### src/rtl/sram_like_queue_if.sv
// SRAM-like inst/data port: one request channel (req/addr_ok) and one response channel (data_ok/rdata).
// The master drives request fields; the slave answers with addr_ok and data_ok/rdata.
interface sram_like_queue_if #(
  parameter int ADDR_W = 32,
  parameter int DATA_W = 32
);
  logic              req;
  logic              wr;
  logic [1:0]        size;
  logic [ADDR_W-1:0] addr;
  logic [DATA_W-1:0] wdata;
  logic              addr_ok;
  logic              data_ok;
  logic [DATA_W-1:0] rdata;

  modport master (
    output req, wr, size, addr, wdata,
    input  addr_ok, data_ok, rdata
  );

  modport slave (
    input  req, wr, size, addr, wdata,
    output addr_ok, data_ok, rdata
  );
endinterface

### src/rtl/sram_like_queue.sv
// Multi-outstanding SRAM-like master front end: tracks in-flight transactions in issue
// order, returns live responses to the pipeline stage and drops those killed by a flush.
module sram_like_queue #(
  parameter int ADDR_W = 32,
  parameter int DATA_W = 32,
  parameter int DEPTH  = 4
) (
  input  logic              clk,
  input  logic              resetn,
  input  logic              cpu_req,
  input  logic              cpu_wr,
  input  logic [1:0]        cpu_size,
  input  logic [ADDR_W-1:0] cpu_addr,
  input  logic [DATA_W-1:0] cpu_wdata,
  output logic              cpu_ready,
  input  logic              cpu_flush,
  output logic              cpu_resp,
  output logic              cpu_resp_wr,
  output logic [DATA_W-1:0] cpu_rdata,
  output logic              busy,
  output logic              proto_err,
  sram_like_queue_if.master bus
);
  localparam int PTR_W = $clog2(DEPTH);
  localparam int CNT_W = PTR_W + 1;

  // Handshake: a request transfers on a cycle where req && addr_ok; a response
  // transfers on every cycle data_ok is high (no back-pressure on responses).
  logic [CNT_W-1:0] count;
  logic [PTR_W-1:0] head;
  logic [PTR_W-1:0] tail;
  logic [DEPTH-1:0] killed_q;
  logic [DEPTH-1:0] wr_q;

  logic full;
  logic accept;
  logic pop;
  logic head_live;

  assign full      = (count == CNT_W'(DEPTH));
  assign bus.req   = cpu_req & ~full & ~cpu_flush;
  assign bus.wr    = cpu_wr;
  assign bus.size  = cpu_size;
  assign bus.addr  = cpu_addr;
  assign bus.wdata = cpu_wdata;
  assign accept    = bus.req & bus.addr_ok;
  assign cpu_ready = accept;
  assign pop       = bus.data_ok & (count != '0);
  // A flush in the same cycle as the pop also kills the head.
  assign head_live = ~killed_q[head] & ~cpu_flush;
  assign busy      = (count != '0);

  always_ff @(posedge clk) begin
    if (!resetn) begin
      count       <= '0;
      head        <= '0;
      tail        <= '0;
      killed_q    <= '0;
      wr_q        <= '0;
      cpu_resp    <= 1'b0;
      cpu_resp_wr <= 1'b0;
      cpu_rdata   <= '0;
      proto_err   <= 1'b0;
    end else begin
      case ({accept, pop})
        2'b10:   count <= count + CNT_W'(1);
        2'b01:   count <= count - CNT_W'(1);
        default: count <= count;
      endcase
      if (accept) tail <= tail + PTR_W'(1);
      if (pop)    head <= head + PTR_W'(1);
      // Free slots may be marked killed too; a push always clears its own slot,
      // and no push can happen in a flush cycle.
      if (cpu_flush) killed_q <= '1;
      if (accept) begin
        killed_q[tail] <= 1'b0;
        wr_q[tail]     <= cpu_wr;
      end
      cpu_resp    <= pop & head_live;
      cpu_resp_wr <= pop & head_live & wr_q[head];
      if (pop && head_live && !wr_q[head]) cpu_rdata <= bus.rdata;
      if (bus.data_ok && count == '0) proto_err <= 1'b1;
    end
  end
endmodule
### src/flat_wrapper.sv
// flat-port wrapper written by rule: the top's interface ports become plain ports
module sram_like_queue_flat 
#(
  parameter int ADDR_W = 32,
  parameter int DATA_W = 32,
  parameter int DEPTH  = 4
)
  (clk, resetn, cpu_req, cpu_wr, cpu_size, cpu_addr, cpu_wdata, cpu_ready, cpu_flush, cpu_resp, cpu_resp_wr, cpu_rdata, busy, proto_err, bus_req, bus_wr, bus_size, bus_addr, bus_wdata, bus_addr_ok, bus_data_ok, bus_rdata);
  sram_like_queue_if #(.ADDR_W(ADDR_W), .DATA_W(DATA_W)) bus_i ();
  input  logic clk;
  input  logic resetn;
  input  logic cpu_req;
  input  logic cpu_wr;
  input  logic [1:0] cpu_size;
  input  logic [ADDR_W-1:0] cpu_addr;
  input  logic [DATA_W-1:0] cpu_wdata;
  output logic cpu_ready;
  input  logic cpu_flush;
  output logic cpu_resp;
  output logic cpu_resp_wr;
  output logic [DATA_W-1:0] cpu_rdata;
  output logic busy;
  output logic proto_err;
  output wire logic [$bits(bus_i.req)-1:0] bus_req;
  output wire logic [$bits(bus_i.wr)-1:0] bus_wr;
  output wire logic [$bits(bus_i.size)-1:0] bus_size;
  output wire logic [$bits(bus_i.addr)-1:0] bus_addr;
  output wire logic [$bits(bus_i.wdata)-1:0] bus_wdata;
  input wire logic [$bits(bus_i.addr_ok)-1:0] bus_addr_ok;
  input wire logic [$bits(bus_i.data_ok)-1:0] bus_data_ok;
  input wire logic [$bits(bus_i.rdata)-1:0] bus_rdata;
  assign bus_req = bus_i.req;
  assign bus_wr = bus_i.wr;
  assign bus_size = bus_i.size;
  assign bus_addr = bus_i.addr;
  assign bus_wdata = bus_i.wdata;
  assign bus_i.addr_ok = bus_addr_ok;
  assign bus_i.data_ok = bus_data_ok;
  assign bus_i.rdata = bus_rdata;
  sram_like_queue #(.ADDR_W(ADDR_W), .DATA_W(DATA_W), .DEPTH(DEPTH)) u_core (.clk(clk), .resetn(resetn), .cpu_req(cpu_req), .cpu_wr(cpu_wr), .cpu_size(cpu_size), .cpu_addr(cpu_addr), .cpu_wdata(cpu_wdata), .cpu_ready(cpu_ready), .cpu_flush(cpu_flush), .cpu_resp(cpu_resp), .cpu_resp_wr(cpu_resp_wr), .cpu_rdata(cpu_rdata), .busy(busy), .proto_err(proto_err), .bus(bus_i));
endmodule
### config.mk
export PLATFORM = ihp-sg13g2
export DESIGN_NAME = sram_like_queue_flat
export DESIGN_NICKNAME = d
export VERILOG_FILES = /design/src/rtl/sram_like_queue_if.sv /design/src/rtl/sram_like_queue.sv /design/src/flat_wrapper.sv
export SDC_FILE = /design/constraint.sdc
export NUM_CORES = 1
export LEC_CHECK = 0
export ABC_AREA = 1
export BUFFER_PORTS_ARGS = -buffer_cell sg13g2_buf_2
export CORE_MARGIN = 20
export CORE_UTILIZATION = 40
export CTS_BUF_LIST = sg13g2_buf_16
export CTS_CLUSTER_DIAMETER = 50
export CTS_CLUSTER_SIZE = 6
export DETAILED_ROUTE_END_ITERATION = 16
export PLACE_DENSITY_LB_ADDON = 0.15
export SETUP_SLACK_MARGIN = 0.5
export SLEW_MARGIN = 15
export SYNTH_ARGS = -nofsm -noshare
export SYNTH_HDL_FRONTEND = slang
export SYNTH_SLANG_ARGS = --single-unit
export TNS_END_PERCENT = 5
### constraint.sdc
create_clock -name clk -period 1 [get_ports clk]
set_clock_uncertainty 0.05 [all_clocks]
set_input_delay 0.05 -clock clk [delete_from_list [all_inputs] [get_ports clk]]
set_output_delay 0.05 -clock clk [all_outputs]
set_load 0.05 [all_outputs]
* Word level (Yosys, flattened, before mapping) *
Index checks and enable logic that the tools add are counted.

word-level totals
  bits in read-only memories = 0
  output and inout port bits = 105
  memories kept = 0
  memory bits (writable) = 0
  register bits after elaboration = 50
  bits in latches = 0
  input port bits = 105

cells by class
  $mul = 0
  add/sub/neg operators = 4
  equality and inequality tests = 3
  reduce and logical (&&, ||, !) cells = 8
  $lt $le $gt $ge = 3
  muxes and demuxes = 11
  shifts and indexed selects = 0
  bitwise operators = 12
  div/mod/pow operators = 0

operator list
  cell                                                                count
  2-to-1 mux 4 bit                                                    3
  bitwise AND 1 bit                                                   7
  less-than comparator 2 x 3 -> 1 bit (second input constant)         2
  one-hot mux 3 bit (2 select lines)                                  1
  adder 2 x 1 -> 2 bit (second input constant)                        2
  bitwise AND 4 bit                                                   1
  binary-select mux 1 bit (select 2 bit)                              2
  bitwise mux 4 bit                                                   1
  logical AND 1 bit                                                   4
  NOT 4 bit                                                           1
  adder 3 x 1 -> 3 bit (second input constant)                        1
  == test 3 bit (second input constant)                               1
  zero test 3 bit                                                     1
  2-to-1 mux 1 bit                                                    3
  NOT 1 bit                                                           3
  nonzero test 3 bit                                                  1
  subtractor 3 x 1 -> 3 bit (second input constant)                   1
  demux 1 bit (select 2 bit)                                          1
  == test 2 x 1 -> 1 bit (second input constant)                      1
  == test 2 bit (second input constant)                               1
  greater-or-equal comparator 2 x 1 -> 1 bit (second input constant)  1
  nonzero test 2 bit                                                  1
  zero test 1 bit                                                     1

* Depth between registers and ports, before layout *
Gate-level depths: netlist of the first run.

  depth in word-level cells = 7
  depth in mapped cells = 11
  mapped depth without buffers = 9

* Worst setup path before layout of the first run *
OpenSTA, ideal clock, no wires.

  path type = register to register
  from = register u_core.count[0]
  to = register u_core.cpu_rdata[16]
  clock period less this slack = 1.221 ns
  buffers on the path = 2
  arrival time = 1.050 ns
  path slack = -0.221 ns
  stages on the path, launching flop included = 12
  library setup time = 0.121 ns
  path through = dfrbpq_1 > nor2_2 > nand2_2 > nand2_2 > inv_2 > nand2_1 > nor2_2 > and2_1 > buf_4 > buf_8 > nor2_1 > nor2_1

between the ends
  cells in the longest elaborated chain, start to end = 4

RTL lines
  element                         line                   text
  start, declared                 sram_like_queue.sv:29  logic [CNT_W-1:0] count;
  start signal, assigned          sram_like_queue.sv:66  2'b10: count <= count + CNT_W'(1);
  start signal, assigned          sram_like_queue.sv:67  2'b01: count <= count - CNT_W'(1);
  start signal, assigned          sram_like_queue.sv:68  default: count <= count;
  nonzero test 3 bit              n/a
  via busy                        flat_wrapper.sv:22     output logic busy;
  bitwise AND 1 bit               sram_like_queue.sv:48  assign pop = bus.data_ok & (count != '0);
  logical AND 1 bit (2 in a row)  sram_like_queue.sv:81  if (pop && head_live && !wr_q[head]) cpu_rdata <= bus.rdata;
  end signal, assigned            sram_like_queue.sv:81
  end, declared                   sram_like_queue.sv:19  output logic [DATA_W-1:0] cpu_rdata,

The timed path passes the listed nets, and every way through them passes these cells.
A chain may end at the register's enable or synchronous reset.

* Worst setup path after layout of the first run *
  from = register u_core.head[1]
  to = register u_core.cpu_rdata[8]

between the ends
  cells in the longest elaborated chain, start to end = 6
  elaborated cells between the ends (all ways) = 9
  those cells by class = 4 x mux; 2 x bitwise; 3 x reduce/logical

RTL lines
  element                                 line                   text
  start, declared                         sram_like_queue.sv:30  logic [PTR_W-1:0] head;
  start signal, assigned                  sram_like_queue.sv:71  if (pop) head <= head + PTR_W'(1);
  binary-select mux 1 bit (select 2 bit)  sram_like_queue.sv:50  assign head_live = ~killed_q[head] & ~cpu_flush;
  2-to-1 mux 1 bit (implied by the code)  sram_like_queue.sv:50
  NOT 1 bit                               sram_like_queue.sv:50
  bitwise AND 1 bit                       sram_like_queue.sv:50
  logical AND 1 bit                       sram_like_queue.sv:81
  logical AND 1 bit *                     sram_like_queue.sv:81

Every way passes the cells marked *; elsewhere a longest branch is shown, timed or not. The select of a mux whose other input is x is not followed.

==> flow_summary_export.csv, run 1 <==
group,metric,value,unit
layout,fin_area,0.00683,mm2
yosys,synth_mux_area_frac,0,
layout,final_cell_count_no_fill,482,
run_status,violations,"negative setup slack",
place,hpwlAfterDp,7.77,mm
floorplanning,dieWidth,152,um
yosys,synthCells,356,
clock_tree,cts_max_path_buffers,2,
yosys,synth-seq-cells,50,
critical_path,cp_common_cell,"nor2_2",
yosys,synth_xor_area_frac,0.00292,
layout,final_util,0.579,
global_route,grt_util_metal2,0.144,
power,power,7.70,mW
power,power_density,1130,mW/mm2
route,num_vias,2338,
timing,slew_headroom,0.937,
clock_tree,path_clk_slew,0.02,ns
layout,num_antenna_cells,0,
layout,layout.cells.most_common,"buf_2",
timing,finalSetupViolCount,33,
job,cap_violations,0,
yosys,ys_seq_area_frac,0.492,
route,drt_iter0_markers,90,
hold_path,worst_hold_path_type,"primary input to register",
clock_tree,numCtsBuffers,9,
floorplanning,placementRows,28,
timing,slew_violations,0,
timing,worst_slew_pin_slew,0.157,ns
timing,hold_violations,0,
global_route,grt_antenna_before_repair,0,
layout,final_cell_mix,"buf_2 (82), nor2_1 (56), tiehi (50), nand2_1 (41), dfrbpq_1 (40)",
global_route,grt_pass1_wl,15.1,mm
route,via_per_inst,4.85,
route,dr.pass1.iters,4,
yosys,synth_area_per_cell,14.0,um2
critical_path,crit_type,"register to register",
yosys,ys_warn_count,1,
route,drc,0,
critical_path,slowest_delay,0.23,ns
yosys,synth_comb_area_leader,"simple AND/OR/NAND/NOR gates",
floorplanning,taps,0,
place,port_buffers,77,
critical_path,setup.worst_path.start_class,"register",
floorplanning,io_pins,210,
critical_path,cp.arrival,1.09,ns
timing,rsz0062_at_grt,"true",
global_route,grt_remaining_overflow,0,
place,dpl-instance-area,0.00588,mm2
route,wl_per_cell,20.4,um
run_status,outcome,"finished, violations left",
critical_path,cp.required,0.99,ns
floorplanning,design.core.area,0.0118,mm2
global_route,gr-max-usage-layer,"Metal2",
route,drt_wl_total,9.86,mm
yosys,ys_types,22,
layout,fillers,682,
critical_path,crit_path_end_kind,"register",
timing,fmax,0.905,GHz
global_route,grt_start_max_net_pins,9,
timing,fin_crit_sh,1.11,
layout,drive_above_1_share,0.355,
floorplanning,fp.dieH,152,um
critical_path,worstPathMaxFanout,7,
floorplanning,dieArea,0.0230,mm2
clock_tree,clock_latency,0.16,ns
global_route,grtUsageTotal,0.0575,
power,ir_worst_vdd,20.0,mV
global_route,grt_pass1_vias,2478,
critical_path,critPathBufInv,1,
place,post-place-ws,-0.183,ns
clock_tree,ctsHtreeMaxLevel,3,
floorplanning,initial_utilization,0.422,
power,leakagePower,351,nW
yosys,synth-simple-area-share,0.321,
layout,area_growth,37.2,%
route,ant_nets,0,
layout,nets,582,
critical_path,crit_chain,"nand2b_1 > nand3b_1 > nand2_1 > nor2_2 > and2_2 > buf_8 > nor2_2 > nor2_2",
timing,drv_fanout,0,
clock_tree,cts.sinks,50,
timing,period_needed,1.11,ns
clock_tree,tritoncts,"built",
timing,layout_setup_ws,-0.105,ns
clock_tree,cts-root-buf,"buf_16",
place,gp_congestion,0.534,
yosys,synth-compound-area-share,0.0303,
critical_path,cpLargestDelayFamily,"simple AND/OR/NAND/NOR gates",
critical_path,slowest_stage,"dfrbpq_2",
yosys,syn-cell-area,0.00498,mm2
global_route,use_metal4,0.00237,
place,dp.cells,459,
global_route,grtUsagemetal3,0.0906,
[cells in the mapped netlist]
library cell   n  area share
nor2_2         3      0.0066
a221oi_1       1      0.0029
buf_2          3      0.0055
nand2_2        2      0.0044
dfrbpq_1      50        0.49
nand3_1        6       0.011
a21oi_1       10       0.018
nor3_1         6       0.011
inv_1         17       0.019
nand2_1       49       0.071
buf_4          1      0.0029
buf_1         75        0.11
inv_2          1      0.0015
nor2b_1        5      0.0091
xnor2_1        1      0.0029
nor2_1        81        0.12
nand2b_1       1      0.0018
tiehi          1      0.0015
nand3b_1      33       0.084
and2_1         2      0.0036
o21ai_1        5      0.0091
buf_8          3       0.014
[state kept, by name, indices dropped and copies added, names as in the netlist]
register,count
u_core.count,3
u_core.cpu_rdata,32
u_core.cpu_resp,1
u_core.cpu_resp_wr,1
u_core.head,2
u_core.killed_q,4
u_core.proto_err,1
u_core.tail,2
u_core.wr_q,4
[per-stage QoR]
step	hold WS, ns	setup TNS [ns]
after global routing	0.0503	-5.93
after CTS	0.0265	-2.27
after detailed placement	0.0502	-5.46
after global placement	0.0502	-4.49
final	0.0390	-2.84
after floorplan	0.117	-5.82
[routing by layer]
metal | up-vias | routed length, um
Metal1 | 1283 | -
Metal2 | 1024 | 5580
Metal3 | 31 | 4190
Metal4 | 0 | 87
Metal5 | - | 0
[timing repair]
| item | CTS | global route |
|---|---|---|
| setup endpoints to repair | 88 | 88 |
| setup buffers | 5 | 2 |
| hold buffers | 0 | 0 |
| pin swaps | 41 | 11 |
| gates resized for setup | 57 | 38 |
| gates cloned | 0 | 0 |
[worst register-to-register path, stage delays in order (launching register included)]
cell and delay [ns]:
dfrbpq_2 0.23, nand2b_1 0.09, nand3b_1 0.06, nand2_1 0.06, nor2_2 0.07, and2_2 0.21
buf_8 0.13, nor2_2 0.03, nor2_2 0.05
[cells by family after synthesis]
family | count (synthesis)
AND/OR/NAND/NOR | 188
buffers and inverters | 100
flip-flops | 50
AO/OA/AOI/OAI | 16
XOR/XNOR | 1
other | 1
[power breakdown]
part	internal, mW	switching [mW]
Sequential	3.22	0.141
Combinational	1.04	1.35
Clock	1.33	0.606
[path summary, 6_finish.rpt]
path	start	end	slack, ns	cells after the start
worst max-delay path	u_core.head[1]$_SDFFE_PN0P_	u_core.cpu_rdata[8]$_SDFFE_PN0P_	-0.11	8
worst min-delay path	cpu_wr	u_core.wr_q[0]$_SDFFE_PN0P_	0.04	3
worst min register to register	u_core.cpu_rdata[12]$_SDFFE_PN0P_	u_core.cpu_rdata[12]$_SDFFE_PN0P_	0.24	2
worst max register to register	u_core.head[1]$_SDFFE_PN0P_	u_core.cpu_rdata[8]$_SDFFE_PN0P_	-0.11	8
[layout make-up]
class / instances / area (um2) / area share
Inverter: 18 / 107 / 0.0157
Clock buffer: 9 / 408 / 0.0598
Timing Repair Buffer: 143 / 1530 / 0.225
Clock inverter: 7 / 38.1 / 0.00558
Tie cell: 50 / 363 / 0.0531
Multi-Input combinational cell: 205 / 1910 / 0.280
Sequential cell: 50 / 2470 / 0.361
(Power assumes the default switching activity.)
==> run 2, diff against run 1 <==
Settings changed: CELL_PAD_IN_SITES_DETAIL_PLACEMENT set to 1, CELL_PAD_IN_SITES_GLOBAL_PLACEMENT set to 1, CORE_UTILIZATION 40 to 28.
==> run 2 against run 1 <==
Effect of this change:
- the run still ends with negative setup slack unresolved
- clock-buffer cell count stayed put
- setup slack better by 0.021 ns
- register-to-register slack better by 0.02 ns
- sequential power hardly changed
- critical path type unchanged
- largest cell class unchanged
==> flow_summary_export.csv, run 2 (synthesized netlist as in run 1, its figures left out) <==
group,metric,value,unit
timing,worst_slew_pin_slew,0.188,ns
critical_path,r2r-start,"u_core.head[0]$_SDFFE_PN0P_",
power,power,7.81,mW
run_status,outcome,"finished, violations left",
power,p_comb_frac,0.313,
floorplanning,design.core.area,0.0171,mm2
route,via_per_inst,4.85,
route,drc,0,
layout,final_cell_count_no_fill,479,
critical_path,worstPathMaxFanout,8,
layout,reg_top3,"u_core.cpu_rdata x32, u_core.killed_q x4, u_core.wr_q x4",
place,port_buffers,77,
global_route,grt_antenna_before_repair,0,
global_route,grt_pass1_wl,16.9,mm
clock_tree,path_clk_slew,0.02,ns
global_route,grt_pass1_vias,2616,
floorplanning,io_pins,210,
clock_tree,cts_max_path_buffers,2,
layout,final_cell_mix,"buf_2 (71), nor2_1 (65), tiehi (50), nand2_1 (45)",
layout,regMostFlops,"u_core.cpu_rdata",
layout,layout.cells.most_common,"buf_2",
layout,largest_reg_flops,32,
critical_path,crit_chain,"inv_4 > o21ai_1 > a21oi_2 > nor2_2 > and2_2 > buf_8 > buf_8 > nor2_1 > nor2_1",
timing,hold_violations,0,
critical_path,crit_end,"u_core.cpu_rdata[0]$_SDFFE_PN0P_",
timing,finalSetupViolCount,36,
power,clock_power_share,0.253,
timing,fmax,0.923,GHz
timing,slew_headroom,0.925,
route,num_vias,2325,
critical_path,slowest_stage,"dfrbpq_2",
clock_tree,numCtsBuffers,9,
layout,area_growth,39.0,%
power,swShare,0.275,
critical_path,slowest_delay,0.20,ns
layout,drive_above_1_share,0.342,
place,dp.cells,459,
place,gp_congestion,0.530,
power,power_density,1130,mW/mm2
clock_tree,holdBufCountCts,0,
place,hpwlAfterDp,9.00,mm
floorplanning,dieArea,0.0300,mm2
critical_path,regToRegSetupSlack,-0.08,ns
clock_tree,cts-root-buf,"buf_16",
critical_path,cp.required,0.99,ns
global_route,grtUsageTotal,0.0502,
route,wl_per_cell,23.0,um
critical_path,setup.worst_path.start_class,"register",
critical_path,crit_path_end_kind,"register",
route,drt_iter0_markers,89,
critical_path,rr_endpoint,"u_core.cpu_rdata[0]$_SDFFE_PN0P_",
power,ir_worst_vdd,12.7,mV
critical_path,reg2regPathDepth,9,
timing,setup_tns,-2.20,ns
timing,rsz0062_at_grt,"true",
global_route,grt_start_max_net_pins,9,
route,ant_nets,0,
timing,slew_violations,0,
power,switchingPower,2.15,mW
job,cap_violations,0,
floorplanning,placementRows,34,
power,leakagePower,645,nW
layout,nets,579,
layout,num_antenna_cells,0,
timing,layout_setup_ws,-0.0838,ns
floorplanning,taps,0,
critical_path,critical_path_depth,9,
critical_path,critPathBufInv,3,
clock_tree,tritoncts,"built",
timing,period_needed,1.08,ns
timing,fin_crit_sh,1.08,
floorplanning,initial_utilization,0.291,
run_status,violations,"negative setup slack",
clock_tree,clock_latency,0.16,ns
timing,drv_fanout,0,
hold_path,worst_hold_path_type,"primary input to register",
floorplanning,dieWidth,173,um
critical_path,cp.arrival,1.07,ns
route,dr.pass1.iters,4,
clock_tree,ctsHtreeMaxLevel,3,
critical_path,cpLargestDelayFamily,"simple AND/OR/NAND/NOR gates",
power,seq_power_share,0.434,
route,drt_wl_total,11.0,mm
power,p_int,5.66,mW
critical_path,worstSetupStartpoint,"u_core.head[0]$_SDFFE_PN0P_",
floorplanning,fp.dieH,173,um
critical_path,crit_type,"register to register",
clock_tree,cts.sinks,50,
global_route,grt_remaining_overflow,0,
==> run 2: changes by cell type in the layout (fill, tap and decap cells not counted), moves of 2 or more <==
cell / before / now
inv_2: 2 / 4
nand2_2: 10 / 6
nor2_1: 56 / 65
buf_8: 20 / 26
dfrbpq_1: 40 / 36
buf_4: 3 / 6
nand2_1: 41 / 45
nor2_2: 28 / 19
buf_1: 38 / 36
buf_2: 82 / 71
dfrbpq_2: 10 / 14
inv_1: 22 / 20
==> run 2: cell type report <==
type                            instances  area [um2]
Clock inverter                          7        38.1
Sequential cell                        50        2470
Tie cell                               50         363
Timing Repair Buffer                  140        1650
Fill cell                            1217       10200
Multi-Input combinational cell        205        1870
Clock buffer                            9         408
Inverter                               18         111
==> run 2: stage by stage <==
stage / hold WS (ns) / setup slack (ns) / instance area, um2 / util
3_3_place_gp: 0.0502 / -0.0820 / 6010 / 0.352
3_5_place_dp: 0.0502 / -0.157 / 6010 / 0.352
5_1_grt: 0.0464 / -0.187 / 6920 / 0.405
6_report: 0.0348 / -0.0838 / 6920 / 0.405
2_1_floorplan: 0.117 / -0.178 / 5350 / -
4_1_cts: 0.0207 / -0.0991 / 6830 / 0.400
==> run 2: repair_timing <==
| action | 4_1_cts | 5_1_grt |
|---|---|---|
| setup endpoints to repair | 88 | 88 |
| pin swaps | 21 | 3 |
| cloned | 0 | 0 |
| setup buffers | 2 | 2 |
| resized for setup | 68 | 18 |
==> run 2: routing by layer <==
layer   vias to the layer above  GRT usage  wire length, um
Metal2                     1013      0.120             5810
Metal4                        0    0.00210              157
Metal1                     1284          -                -
Metal5                        -          0                0
Metal3                       28     0.0834             5040
==> run 2: worst register-to-register path: cells and delay by family, from the launching register on <==
| kind | cells | stage delay, ns |
|---|---|---|
| AND/OR/NAND/NOR | 4 | 0.32 |
| buffers and inverters | 3 | 0.22 |
| flip-flops | 1 | 0.20 |
| AO/OA/AOI/OAI | 2 | 0.17 |
==> run 2: worst min path at each step <==
stage | startpoint | cells after the start | endpoint | slack [ns]
floorplan | cpu_wr | 2 | u_core.wr_q[0]$_SDFFE_PN0P_ | 0.12
global placement | cpu_addr[25] | 0 | bus_addr[25] | 0.05
detailed placement | cpu_addr[25] | 0 | bus_addr[25] | 0.05
CTS | cpu_wr | 3 | u_core.wr_q[0]$_SDFFE_PN0P_ | 0.02
global route | cpu_wr | 3 | u_core.wr_q[0]$_SDFFE_PN0P_ | 0.05
finish | cpu_wr | 3 | u_core.wr_q[0]$_SDFFE_PN0P_ | 0.03
==> run 2: power by group through the flow <==
stage               combinational [mW]  clock (mW)  sequential, mW
floorplan                         1.15           0            3.77
global placement                  2.11           0            3.35
detailed placement                2.14           0            3.36
CTS                               2.43        2.03            3.39
global route                      2.64        2.10            3.43
finish                            2.45        1.97            3.39
